File: src/rtl/mvu_job_scheduler_pkg.sv
// Shared types and default sizing for the MVU job scheduler slice.
package mvu_job_scheduler_pkg;

    localparam int DEF_NMVU       = 8;
    localparam int DEF_DESC_W     = 64;
    localparam int DEF_ID_W       = 8;
    localparam int DEF_FIFO_DEPTH = 8;

    // Lifecycle of one MVU slot: free, running a job, or holding an undelivered completion.
    typedef enum logic [1:0] {
        MVU_IDLE = 2'd0,
        MVU_RUN  = 2'd1,
        MVU_PEND = 2'd2
    } mvu_state_t;

    // One queued job as pito hands it over; the descriptor is opaque to the scheduler.
    typedef struct packed {
        logic [DEF_DESC_W-1:0] desc;
        logic [DEF_ID_W-1:0]   id;
    } job_t;

endpackage

File: src/rtl/mvu_job_scheduler_if.sv
// Bundle of the pito job port, the MVU start/done lines and the completion port.
// master = pito / MVU array side, slave = scheduler side.
interface mvu_job_scheduler_if
    import mvu_job_scheduler_pkg::*;
#(
    parameter int NMVU       = DEF_NMVU,
    parameter int DESC_W     = DEF_DESC_W,
    parameter int ID_W       = DEF_ID_W,
    parameter int FIFO_DEPTH = DEF_FIFO_DEPTH
);
    localparam int IDX_W = $clog2(NMVU);
    localparam int CNT_W = $clog2(FIFO_DEPTH) + 1;

    logic              job_valid;
    logic              job_ready;
    logic [DESC_W-1:0] job_desc;
    logic [ID_W-1:0]   job_id;

    logic [NMVU-1:0]   mvu_start;
    logic [DESC_W-1:0] mvu_desc;
    logic [NMVU-1:0]   mvu_done;

    logic              cmpl_valid;
    logic              cmpl_ready;
    logic [ID_W-1:0]   cmpl_id;
    logic [IDX_W-1:0]  cmpl_mvu;

    logic [CNT_W-1:0]  q_count;
    logic              busy;
    logic              err_spur;

    modport master (
        output job_valid, job_desc, job_id, mvu_done, cmpl_ready,
        input  job_ready, mvu_start, mvu_desc, cmpl_valid, cmpl_id, cmpl_mvu,
               q_count, busy, err_spur
    );

    modport slave (
        input  job_valid, job_desc, job_id, mvu_done, cmpl_ready,
        output job_ready, mvu_start, mvu_desc, cmpl_valid, cmpl_id, cmpl_mvu,
               q_count, busy, err_spur
    );

endinterface

File: src/rtl/mvu_job_scheduler_sync_fifo.sv
// Single-clock FIFO with a registered occupancy count; DEPTH must be a power of two.
// Pushes while full and pops while empty are ignored.
module sync_fifo #(
    parameter int WIDTH = 72,
    parameter int DEPTH = 8
) (
    input  logic                     clk,
    input  logic                     rst_n,
    input  logic                     push_i,
    input  logic [WIDTH-1:0]         wdata_i,
    input  logic                     pop_i,
    output logic [WIDTH-1:0]         rdata_o,
    output logic [$clog2(DEPTH):0]   count_o,
    output logic                     full_o,
    output logic                     empty_o
);
    localparam int PTR_W = $clog2(DEPTH);
    localparam int CNT_W = PTR_W + 1;

    logic [WIDTH-1:0] mem_q [DEPTH];
    logic [PTR_W-1:0] wrPtr_q;
    logic [PTR_W-1:0] rdPtr_q;
    logic [CNT_W-1:0] count_q;
    logic             pushOk;
    logic             popOk;

    assign full_o  = (count_q == CNT_W'(DEPTH));
    assign empty_o = (count_q == '0);
    assign pushOk  = push_i && !full_o;
    assign popOk   = pop_i && !empty_o;
    assign rdata_o = mem_q[rdPtr_q];
    assign count_o = count_q;

    // Storage array; contents need no reset because the count guards every read.
    always_ff @(posedge clk) begin
        if (pushOk) begin
            mem_q[wrPtr_q] <= wdata_i;
        end
    end

    // Pointers wrap naturally at DEPTH; count tracks simultaneous push and pop.
    always_ff @(posedge clk) begin
        if (!rst_n) begin
            wrPtr_q <= '0;
            rdPtr_q <= '0;
            count_q <= '0;
        end else begin
            if (pushOk) begin
                wrPtr_q <= wrPtr_q + 1'b1;
            end
            if (popOk) begin
                rdPtr_q <= rdPtr_q + 1'b1;
            end
            case ({pushOk, popOk})
                2'b10:   count_q <= count_q + 1'b1;
                2'b01:   count_q <= count_q - 1'b1;
                default: count_q <= count_q;
            endcase
        end
    end

endmodule

File: src/rtl/mvu_job_scheduler.sv
// Queues pito job descriptors and issues them round-robin to idle MVUs, then hands
// each MVU's completion back to pito before the MVU may take another job.
module mvu_job_scheduler
    import mvu_job_scheduler_pkg::*;
#(
    parameter int NMVU       = DEF_NMVU,
    parameter int DESC_W     = DEF_DESC_W,
    parameter int ID_W       = DEF_ID_W,
    parameter int FIFO_DEPTH = DEF_FIFO_DEPTH
) (
    input  logic                  clk,
    input  logic                  rst_n,
    mvu_job_scheduler_if.slave    bus
);
    localparam int IDX_W  = $clog2(NMVU);
    localparam int CNT_W  = $clog2(FIFO_DEPTH) + 1;
    localparam int WORD_W = DESC_W + ID_W;

    mvu_state_t        mvuState_q [NMVU];
    mvu_state_t        mvuState_d [NMVU];
    logic [ID_W-1:0]   idTbl_q    [NMVU];
    logic [ID_W-1:0]   idTbl_d    [NMVU];
    logic [IDX_W-1:0]  rrPtr_q,    rrPtr_d;
    logic [IDX_W-1:0]  cmplPtr_q,  cmplPtr_d;
    logic [NMVU-1:0]   mvuStart_q, mvuStart_d;
    logic [DESC_W-1:0] mvuDesc_q,  mvuDesc_d;
    logic              errSpur_q,  errSpur_d;

    logic [NMVU-1:0]   idleMask;
    logic [NMVU-1:0]   runMask;
    logic [NMVU-1:0]   pendMask;
    logic [WORD_W-1:0] headWord;
    logic [CNT_W-1:0]  fifoCount;
    logic              fifoFull;
    logic              fifoEmpty;
    logic              pushEn;
    logic              popEn;
    logic              dispatchGo;
    logic [IDX_W-1:0]  grantIdx;
    logic [IDX_W-1:0]  cmplSel;

    // First set bit of mask at or after ptr, wrapping; returns ptr when mask is empty.
    function automatic logic [IDX_W-1:0] rr_pick(input logic [NMVU-1:0] mask,
                                                 input logic [IDX_W-1:0] ptr);
        logic [IDX_W-1:0] pick;
        int idx;
        pick = ptr;
        for (int k = NMVU - 1; k >= 0; k--) begin
            idx = int'(ptr) + k;
            if (idx >= NMVU) begin
                idx = idx - NMVU;
            end
            if (mask[idx]) begin
                pick = IDX_W'(idx);
            end
        end
        return pick;
    endfunction

    function automatic logic [IDX_W-1:0] rr_next(input logic [IDX_W-1:0] i);
        return (int'(i) == NMVU - 1) ? '0 : i + 1'b1;
    endfunction

    assign pushEn = bus.job_valid && !fifoFull;

    sync_fifo #(
        .WIDTH (WORD_W),
        .DEPTH (FIFO_DEPTH)
    ) u_job_fifo (
        .clk     (clk),
        .rst_n   (rst_n),
        .push_i  (pushEn),
        .wdata_i ({bus.job_desc, bus.job_id}),
        .pop_i   (popEn),
        .rdata_o (headWord),
        .count_o (fifoCount),
        .full_o  (fifoFull),
        .empty_o (fifoEmpty)
    );

    // Decode the per-MVU state table into eligibility, running and pending masks.
    always_comb begin
        idleMask = '0;
        runMask  = '0;
        pendMask = '0;
        for (int i = 0; i < NMVU; i++) begin
            idleMask[i] = (mvuState_q[i] == MVU_IDLE);
            runMask[i]  = (mvuState_q[i] == MVU_RUN);
            pendMask[i] = (mvuState_q[i] == MVU_PEND);
        end
    end

    assign dispatchGo = !fifoEmpty && (|idleMask);
    assign grantIdx   = rr_pick(idleMask, rrPtr_q);
    assign cmplSel    = rr_pick(pendMask, cmplPtr_q);

    // Next state: one dispatch per cycle, done pulses move RUN to PEND, a completion
    // handshake frees the presented MVU. While a record waits, the completion pointer
    // parks on it so newly pending MVUs cannot displace the presented record.
    always_comb begin
        mvuState_d = mvuState_q;
        idTbl_d    = idTbl_q;
        rrPtr_d    = rrPtr_q;
        cmplPtr_d  = cmplPtr_q;
        mvuStart_d = '0;
        mvuDesc_d  = '0;
        errSpur_d  = errSpur_q;
        popEn      = 1'b0;

        if (dispatchGo) begin
            popEn                = 1'b1;
            mvuStart_d[grantIdx] = 1'b1;
            mvuDesc_d            = headWord[WORD_W-1:ID_W];
            idTbl_d[grantIdx]    = headWord[ID_W-1:0];
            mvuState_d[grantIdx] = MVU_RUN;
            rrPtr_d              = rr_next(grantIdx);
        end

        for (int i = 0; i < NMVU; i++) begin
            if (bus.mvu_done[i]) begin
                if (mvuState_q[i] == MVU_RUN) begin
                    mvuState_d[i] = MVU_PEND;
                end else begin
                    errSpur_d = 1'b1;
                end
            end
        end

        if (|pendMask) begin
            if (bus.cmpl_ready) begin
                mvuState_d[cmplSel] = MVU_IDLE;
                cmplPtr_d           = rr_next(cmplSel);
            end else begin
                cmplPtr_d           = cmplSel;
            end
        end
    end

    // State register with synchronous active-low reset dropping all in-flight work.
    always_ff @(posedge clk) begin
        if (!rst_n) begin
            for (int i = 0; i < NMVU; i++) begin
                mvuState_q[i] <= MVU_IDLE;
                idTbl_q[i]    <= '0;
            end
            rrPtr_q    <= '0;
            cmplPtr_q  <= '0;
            mvuStart_q <= '0;
            mvuDesc_q  <= '0;
            errSpur_q  <= 1'b0;
        end else begin
            mvuState_q <= mvuState_d;
            idTbl_q    <= idTbl_d;
            rrPtr_q    <= rrPtr_d;
            cmplPtr_q  <= cmplPtr_d;
            mvuStart_q <= mvuStart_d;
            mvuDesc_q  <= mvuDesc_d;
            errSpur_q  <= errSpur_d;
        end
    end

    assign bus.job_ready  = !fifoFull;
    assign bus.mvu_start  = mvuStart_q;
    assign bus.mvu_desc   = mvuDesc_q;
    assign bus.cmpl_valid = |pendMask;
    assign bus.cmpl_id    = idTbl_q[cmplSel];
    assign bus.cmpl_mvu   = cmplSel;
    assign bus.q_count    = fifoCount;
    assign bus.busy       = (fifoCount != '0) || (|runMask) || (|pendMask);
    assign bus.err_spur   = errSpur_q;

endmodule
File: src/flat_wrapper.sv
// flat-port wrapper written by rule: the top's interface ports become plain ports
module mvu_job_scheduler_flat import mvu_job_scheduler_pkg::*;
#(
    parameter int NMVU       = DEF_NMVU,
    parameter int DESC_W     = DEF_DESC_W,
    parameter int ID_W       = DEF_ID_W,
    parameter int FIFO_DEPTH = DEF_FIFO_DEPTH
)
  (clk, rst_n, bus_job_valid, bus_job_desc, bus_job_id, bus_mvu_done, bus_cmpl_ready, bus_job_ready, bus_mvu_start, bus_mvu_desc, bus_cmpl_valid, bus_cmpl_id, bus_cmpl_mvu, bus_q_count, bus_busy, bus_err_spur);
  mvu_job_scheduler_if #(.NMVU(NMVU), .DESC_W(DESC_W), .ID_W(ID_W), .FIFO_DEPTH(FIFO_DEPTH)) bus_i ();
  input  logic clk;
  input  logic rst_n;
  input wire logic [$bits(bus_i.job_valid)-1:0] bus_job_valid;
  input wire logic [$bits(bus_i.job_desc)-1:0] bus_job_desc;
  input wire logic [$bits(bus_i.job_id)-1:0] bus_job_id;
  input wire logic [$bits(bus_i.mvu_done)-1:0] bus_mvu_done;
  input wire logic [$bits(bus_i.cmpl_ready)-1:0] bus_cmpl_ready;
  output wire logic [$bits(bus_i.job_ready)-1:0] bus_job_ready;
  output wire logic [$bits(bus_i.mvu_start)-1:0] bus_mvu_start;
  output wire logic [$bits(bus_i.mvu_desc)-1:0] bus_mvu_desc;
  output wire logic [$bits(bus_i.cmpl_valid)-1:0] bus_cmpl_valid;
  output wire logic [$bits(bus_i.cmpl_id)-1:0] bus_cmpl_id;
  output wire logic [$bits(bus_i.cmpl_mvu)-1:0] bus_cmpl_mvu;
  output wire logic [$bits(bus_i.q_count)-1:0] bus_q_count;
  output wire logic [$bits(bus_i.busy)-1:0] bus_busy;
  output wire logic [$bits(bus_i.err_spur)-1:0] bus_err_spur;
  assign bus_i.job_valid = bus_job_valid;
  assign bus_i.job_desc = bus_job_desc;
  assign bus_i.job_id = bus_job_id;
  assign bus_i.mvu_done = bus_mvu_done;
  assign bus_i.cmpl_ready = bus_cmpl_ready;
  assign bus_job_ready = bus_i.job_ready;
  assign bus_mvu_start = bus_i.mvu_start;
  assign bus_mvu_desc = bus_i.mvu_desc;
  assign bus_cmpl_valid = bus_i.cmpl_valid;
  assign bus_cmpl_id = bus_i.cmpl_id;
  assign bus_cmpl_mvu = bus_i.cmpl_mvu;
  assign bus_q_count = bus_i.q_count;
  assign bus_busy = bus_i.busy;
  assign bus_err_spur = bus_i.err_spur;
  mvu_job_scheduler #(.NMVU(NMVU), .DESC_W(DESC_W), .ID_W(ID_W), .FIFO_DEPTH(FIFO_DEPTH)) u_core (.clk(clk), .rst_n(rst_n), .bus(bus_i));
endmodule
File: config.mk
export PLATFORM = asap7
export DESIGN_NAME = mvu_job_scheduler_flat
export DESIGN_NICKNAME = d
export VERILOG_FILES = /design/src/rtl/mvu_job_scheduler_pkg.sv /design/src/rtl/mvu_job_scheduler_if.sv /design/src/rtl/mvu_job_scheduler_sync_fifo.sv /design/src/rtl/mvu_job_scheduler.sv /design/src/flat_wrapper.sv
export SDC_FILE = /design/constraint.sdc
export NUM_CORES = 1
export LEC_CHECK = 0
export ABC_AREA = 0
export BUFFER_PORTS_ARGS = -buffer_cell BUFx4_ASAP7_75t_R
export CAP_MARGIN = 20
export CORE_UTILIZATION = 35
export CORNER = TC
export DETAILED_ROUTE_END_ITERATION = 12
export PLACE_DENSITY = 0.56
export SLEW_MARGIN = 20
export SYNTH_ARGS = -nofsm -noshare
export SYNTH_HDL_FRONTEND = slang
export SYNTH_HIERARCHICAL = 1
export SYNTH_MINIMUM_KEEP_SIZE = 0
export SYNTH_SLANG_ARGS = --single-unit
File: constraint.sdc
# times in ps, capacitances in fF
create_clock -name clk -period 860 [get_ports clk]
set_input_delay 86 -clock clk [delete_from_list [all_inputs] [get_ports clk]]
set_output_delay 86 -clock clk [all_outputs]
set_load 5 [all_outputs]
==> results of run 1 <==
-- state kept, by name (all words and copies together) (netlist names), named ones only --
register                   flops
u_core/u_job_fifo/mem_q      576
u_core/bus.mvu_desc           64
u_core/idTbl_q                64
u_core/mvuState_q             16
u_core/bus.mvu_start           8
u_core/u_job_fifo/count_o      4
u_core/cmplPtr_q               3
u_core/rrPtr_q                 3
u_core/u_job_fifo/rdPtr_q      3
u_core/u_job_fifo/wrPtr_q      3
u_core/bus.err_spur            1
-- layout make-up --
class,instances,area [µm²]
tap,361,10.5
clock inverter,12,2.43
inverter,353,15.6
multi-input combinational,2646,271
timing repair buffer,224,24.9
fill,7057,960
clock buffer,67,17.0
sequential,748,218
-- metal layers --
metal  wire [µm]  vias to the layer above  part of all wire [%]  global-route usage, %
M1             -                    14009                     -                      -
M2          5880                    21068                    45                   23.0
M3          6080                     1480                    46                   17.4
M4           945                      182                   7.2                   2.02
M5           295                        0                   2.2                   1.48
M6             0                        0                     0                      0
M7             0                        -                     0                      0
-- worst min path at each step --
| stage | from | to | depth (start not counted) |
|---|---|---|---|
| after floorplan | u_core/u_job_fifo/mem_q[6][0] | u_core/u_job_fifo/mem_q[6][0] | 2 |
| after global placement | u_core/u_job_fifo/mem_q[6][46] | u_core/u_job_fifo/mem_q[6][46] | 2 |
| after detailed placement | u_core/u_job_fifo/mem_q[6][10] | u_core/u_job_fifo/mem_q[6][10] | 2 |
| after CTS | bus_mvu_done[2] | u_core/mvuState_q[10] | 3 |
| after global routing | bus_job_desc[49] | u_core/u_job_fifo/mem_q[5][57] | 2 |
| final | bus_job_desc[49] | u_core/u_job_fifo/mem_q[5][57] | 2 |
-- layout by cell type, fill, tap and decap left out, types with 6 or more instances in the layout --
cell type	n
AO21x1	684
BUFx3	26
BUFx4f	10
BUFx16f	43
AND2x2	100
OAI21x1	84
OA21x2	95
BUFx4	174
AOI211x1	7
AO221x1	8
NOR3x1	6
OR3x1	103
INVx3	6
BUFx2	7
BUFx6f	16
OR2x2	89
NAND2x1	327
AOI21x1	612
AND4x1	26
NAND3x1	11
DFFHQNx1	744
AOI221x1	6
AO32x1	7
OR4x1	22
OA211x2	343
NOR2x1	21
INVx1	346
AND3x1	45
XNOR2x2	14
-- stage by stage --
step	area (µm²)	setup WS, ps	hold WS (ps)	power (mW)	utilization, %
2_1_floorplan	536	314	65.5	3.30	-
3_3_place_gp	538	168	66.5	3.55	35.4
3_5_place_dp	538	163	67.1	3.55	35.4
4_1_cts	558	38.4	4.30	4.34	36.7
5_1_grt	560	11.1	4.55	4.47	36.8
6_report	560	38.3	14.0	4.33	36.8
-- kinds of logic (layout without fill, tap and decap cells) --
| family | after synthesis | in the layout | share of synthesized area (%) |
|---|---|---|---|
| AOI/OAI and AO/OA | 1866 | 1866 | 37.0 |
| and+or+nand+nor | 757 | 757 | 12.9 |
| DFF | 748 | 748 | 40.7 |
| buffers and inverters | 729 | 656 | 8.74 |
| xor gates and xnor gates | 22 | 22 | 0.666 |
| adders and majority gates | 1 | 1 | 0.0381 |
-- power breakdown --
| part | switching [mW] | internal (mW) | total, mW |
|---|---|---|---|
| clock network | 0.390 | 0.419 | 0.809 |
| registers | 0.217 | 1.47 | 1.68 |
| logic | 0.920 | 0.916 | 1.84 |
-- critical path, stage by stage, from the launching register on --
cell      delay, ps
DFFHQNx1         92
INVx3            34
AND2x2           34
AO222x2          51
OA21x2           34
OR3x1            35
OR4x1            84
NAND3x2          82
BUFx6f           48
NAND2x1          12
OA211x2          37
OR4x1            41
BUFx4            33
==> metrics.md, run 1 <==
| Metric | Value |
|---|---|
| Status | completed |
| Share of cells above drive strength 1 | 24.1% |
| Share of the synthesized area in the top cell type | 40.7% |
| Maximum number of pins on one net before global-route repair | 122 |
| Total negative slack | 0 ps |
| FF-to-FF End | u_core/idTbl_q[33] |
| Commonest register cell after synthesis | DFFHQNx1 |
| Post-CTS Resized | 0 |
| Crit Path Category | flip-flop to output pin |
| Cell area power density | 7730 nW/µm² |
| Fin nets | 4,103 |
| Area contributors post-synth | DFFHQNx1, AOI21x1, AO21x1, OA211x2, NAND2x1 |
| Vias per inst | 8.33 |
| Max VDD drop | 2590 µV |
| CTS H-Tree Depth | 2 |
| Post-CTS Hold Fix Bufs | 0 |
| Clock sink total | 748 |
| Post-route DRC violation count | 0 |
| Max_cap viols | 0 |
| Max-slew violation count | 0 |
| Net Count, Synth | 4,208 |
| CP Capture Type | output pin |
| Synth area leader | DFFHQNx1 |
| Worst skew pair latency | 104 ps |
| Area growth from synthesis to layout | 4.43% |
| Critical Path Start Type | flip-flop |
| CTS tree | done |
| Commonest cells in the netlist | DFFHQNx1, AO21x1, AOI21x1 |
| DR vias | 36,739 |
| HPWL after DPL | 7.26 mm |
| Die Y | 41.1 µm |
| Count leader, synth | DFFHQNx1 |
| Period utilisation layout | 95.5% |
| Rows | 144 |
| RSZ-0062 raised after global routing | no |
| Yosys cell types | 43 |
| Worst-path clk slew | just under 20 ps |
| Cell Area, Synth | roughly 540 µm² |
| Asr flop ratio synth | 0% |
| TritonCTS Buffers | 45 |
| Post-CTS setup buffers | 0 |
| Avg Inst Size Synth | between 0.1 and 0.15 µm² |
| Core Area | 1520 µm² |
| Post-Layout Cell Count | 4,411 |
| Data required, critical path | 774 ps |
| Setup crit start | u_core/cmplPtr_q[1] |
| Clock buffer depth | 3 |
| Reg2Reg Depth | 10 |
| Routed WL | 13.2 mm |
| Register-to-register setup slack | 228 ps |
| Cells after Synth | 4,123 |
| Grt ovf | 0 |
| Worst Skew | 11.8 ps |
| Synthesis-stage register bit count | 748 |
| Fin crit period | around 820 ps |
| Overall Global Routing Usage | about 9.0% |
| Final ANT Viol Nets | 0 |
| Max Fanout on Critical Path | 24 |
| HP Class | primary input to flip-flop |
| Drt pass-1 iters | 4 |
| Worst Path Arrival | 736 ps |
| Vias in the first global route | between 30,000 and 40,000 |
| Post-synthesis sequential area ratio | roughly two fifths |
| Yosys Warn Count | 34 |
| # setup viols final | 0 |
| LEAKAGE | ~490 nW |
| Root Driver | BUFx8 |
| I/O pins | roughly 180 |
| Initial core utilization | 35.3% |
| N_diodes | 0 |
| Inst Count DP | 4,327 |
| First DRT Iteration DRCs | 775 |
| RR Startpoint | u_core/rrPtr_q[0] |
| Port buffer count | 174 |
| Worst slew pin tran | 258 ps |
| Highest Clock Rate | 1220 MHz |
| Final Hold Vio Count | 0 |
| Max_slew headroom | 19.2% |
| Die ar. | 1690 µm² |
| WL per Instance | 2.99 µm |
| Die Width | 41.1 µm |
| CP endpoint | bus_cmpl_id[2] |
| First-pass GRT wire length | just under 20 mm |
| GPL Wtd Cong | 0.545 |
Power figures use the tool's default switching activity.
==> inputs of run 2 (changes only) <==
--- a/config.mk
+++ b/config.mk
@@ -8,10 +8,10 @@
 export ABC_AREA = 0
 export BUFFER_PORTS_ARGS = -buffer_cell BUFx4_ASAP7_75t_R
 export CAP_MARGIN = 20
-export CORE_UTILIZATION = 35
+export CORE_UTILIZATION = 31
 export CORNER = TC
 export DETAILED_ROUTE_END_ITERATION = 12
-export PLACE_DENSITY = 0.56
+export PLACE_DENSITY = 0.52
 export SLEW_MARGIN = 20
 export SYNTH_ARGS = -nofsm -noshare
 export SYNTH_HDL_FRONTEND = slang
==> metrics.md, run 2 (same netlist as run 1, synthesis figures left out) <==
| Metric | Value |
|---|---|
| Worst Path Arrival | 730 ps |
| Maximum number of pins on one net before global-route repair | 116 |
| Die Y | roughly 44 µm |
| Fin nets | 4,105 |
| Rows | 153 |
| DR vias | 36,813 |
| RSZ-0062 raised after global routing | no |
| Total negative slack | 0 ps |
| N_diodes | 0 |
| WL per Instance | 3.07 µm |
| Status | completed |
| First-pass GRT wire length | 19.9 mm |
| LEAKAGE | 492 nW |
| Drt pass-1 iters | 5 |
| Die ar. | approximately 1900 µm² |
| Max VDD drop | 3290 µV |
| Hold path endpoint | u_core/u_job_fifo/mem_q[7][59] |
| RR Startpoint | u_core/rrPtr_q[0] |
| Initial core utilization | 31.3% |
| Clock buffer depth | 3 |
| Max FFs per register | 576 |
| Hold_ws | 11.7 ps |
| First DRT Iteration DRCs | 836 |
| Most flops, register | u_core/u_job_fifo/mem_q |
| Port buffer count | 174 |
| Hold_sp | bus_job_desc[51] |
| Worst skew pair latency | 108 ps |
| Vias per inst | 8.30 |
| TritonCTS Buffers | 46 |
| Commonest non-fill, non-tap cell in the layout | DFFHQNx1 |
| CTS H-Tree Depth | 2 |
| Max Fanout on Critical Path | 53 |
| CTS tree | done |
| Register-to-register setup slack | 241 ps |
| Cell area power density | 7730 nW/µm² |
| Reg2Reg Depth | 10 |
| Routed WL | 13.6 mm |
| Worst-path clk slew | 21 ps |
| Highest Clock Rate | 1230 MHz |
| Root Driver | BUFx8 |
| Core Area | 1720 µm² |
| Max-slew violation count | 0 |
| Crit Path Category | flip-flop to output pin |
| Most frequent cells in the layout | DFFHQNx1, AO21x1, AOI21x1 |
| Grt ovf | 0 |
| I/O pins | around 180 |
| Vias in the first global route | 32,224 |
| HPWL after DPL | 7.44 mm |
| Post-route DRC violation count | 0 |
| Worst Skew | 12.7 ps |
| CP Capture Type | output pin |
| Data required, critical path | approximately 770 ps |
| Final ANT Viol Nets | 0 |
| HP Class | primary input to flip-flop |
| Critical Path Start Type | flip-flop |
| Hold path cells | 2 |
| Die Width | about 44 µm |
| Fin crit period | about 820 ps |
| # setup viols final | 0 |
| FF-to-FF End | u_core/idTbl_q[1] |
| Fill cell count | 7,878 |
| GPL Wtd Cong | 0.553 |
| Worst slew pin tran | 243 ps |
| Share of cells above drive strength 1 | 24.2% |
| Area growth from synthesis to layout | 4.52% |
| Max_slew headroom | about a quarter |
| Final Hold Vio Count | 0 |
| Clock sink total | 748 |
| Period utilisation layout | between 90% and 100% |
| Max_cap viols | 0 |
| Overall Global Routing Usage | 8.35% |
==> run 2: cell count changes in the layout (fill, tap and decap cells not counted), sizes merged <==
| cell | change |
|---|---|
| BUF | +6 |
| CKINVDC | -2 |
==> run 2: worst max-delay path: stages, from the launching register on <==
cell,delay (ps)
DFFHQNx1,119
INVx2,64
NAND2x1,29
OA33x2,33
OA211x2,36
AOI221x1,18
OR4x1,85
NAND3x2,36
BUFx6f,48
NAND2x1,15
OA211x2,40
OR4x1,41
BUFx4,33
==> run 2: worst max path at each step <==
stage / start / to / slack [ps] / cells after the start
floorplan: u_core/mvuState_q[11] / bus_cmpl_id[0] / 314 / 12
global placement: u_core/cmplPtr_q[1] / bus_cmpl_id[4] / 150 / 12
detailed placement: u_core/cmplPtr_q[1] / bus_cmpl_id[4] / 143 / 12
CTS: u_core/cmplPtr_q[1] / bus_cmpl_id[4] / 15 / 12
global route: u_core/cmplPtr_q[2] / bus_cmpl_id[4] / 18 / 12
finish: u_core/cmplPtr_q[2] / bus_cmpl_id[5] / 44 / 12
==> run 2: repair_timing <==
item                                    in CTS  in global routing
hold buffers                                 5                  2
setup buffers                                0                  0
hold endpoints to repair                    21                  5
gates resized for setup                      0                  1
endpoints found under the setup margin       0                  5
==> run 2: layout make-up <==
| class | count | area (µm²) | area share, % |
|---|---|---|---|
| clock inverters | 10 | 1.97 | 0.351 |
| multi-input cells | 2646 | 271 | 48.4 |
| well taps | 383 | 11.2 | 1.99 |
| clock buffers | 72 | 17.2 | 3.07 |
| flip-flops and latches | 748 | 218 | 38.9 |
| repair buffers | 225 | 25.0 | 4.46 |
| inverters | 353 | 15.6 | 2.78 |
==> run 2: where the power goes <==
part	switching [mW]	leakage [nW]	internal, mW
sequential	0.222	168	1.47
combinational	0.916	296	0.911
clock	0.394	28.0	0.421
==> run 2: metrics by stage <==
stage | cell area [µm²] | setup slack (ps) | utilization (%) | instances | total power [mW]
after floorplan | 536 | 314 | - | 4123 | 3.30
after detailed placement | 539 | 143 | 31.4 | 4343 | 3.55
after global routing | 560 | 17.8 | 32.7 | 4437 | 4.49
after CTS | 558 | 15.0 | 32.5 | 4430 | 4.35
after global placement | 539 | 150 | 31.4 | 4343 | 3.55
final | 560 | 44.3 | 32.7 | 4437 | 4.33
==> run 2: per-layer routing <==
metal | vias up | wire (µm) | global-route usage, %
M7 | - | 0 | 0
M6 | 0 | 0 | 0
M5 | 0 | 335 | 1.50
M4 | 185 | 949 | 1.88
M3 | 1568 | 6340 | 16.4
M2 | 21042 | 6010 | 20.9
M1 | 14018 | - | -
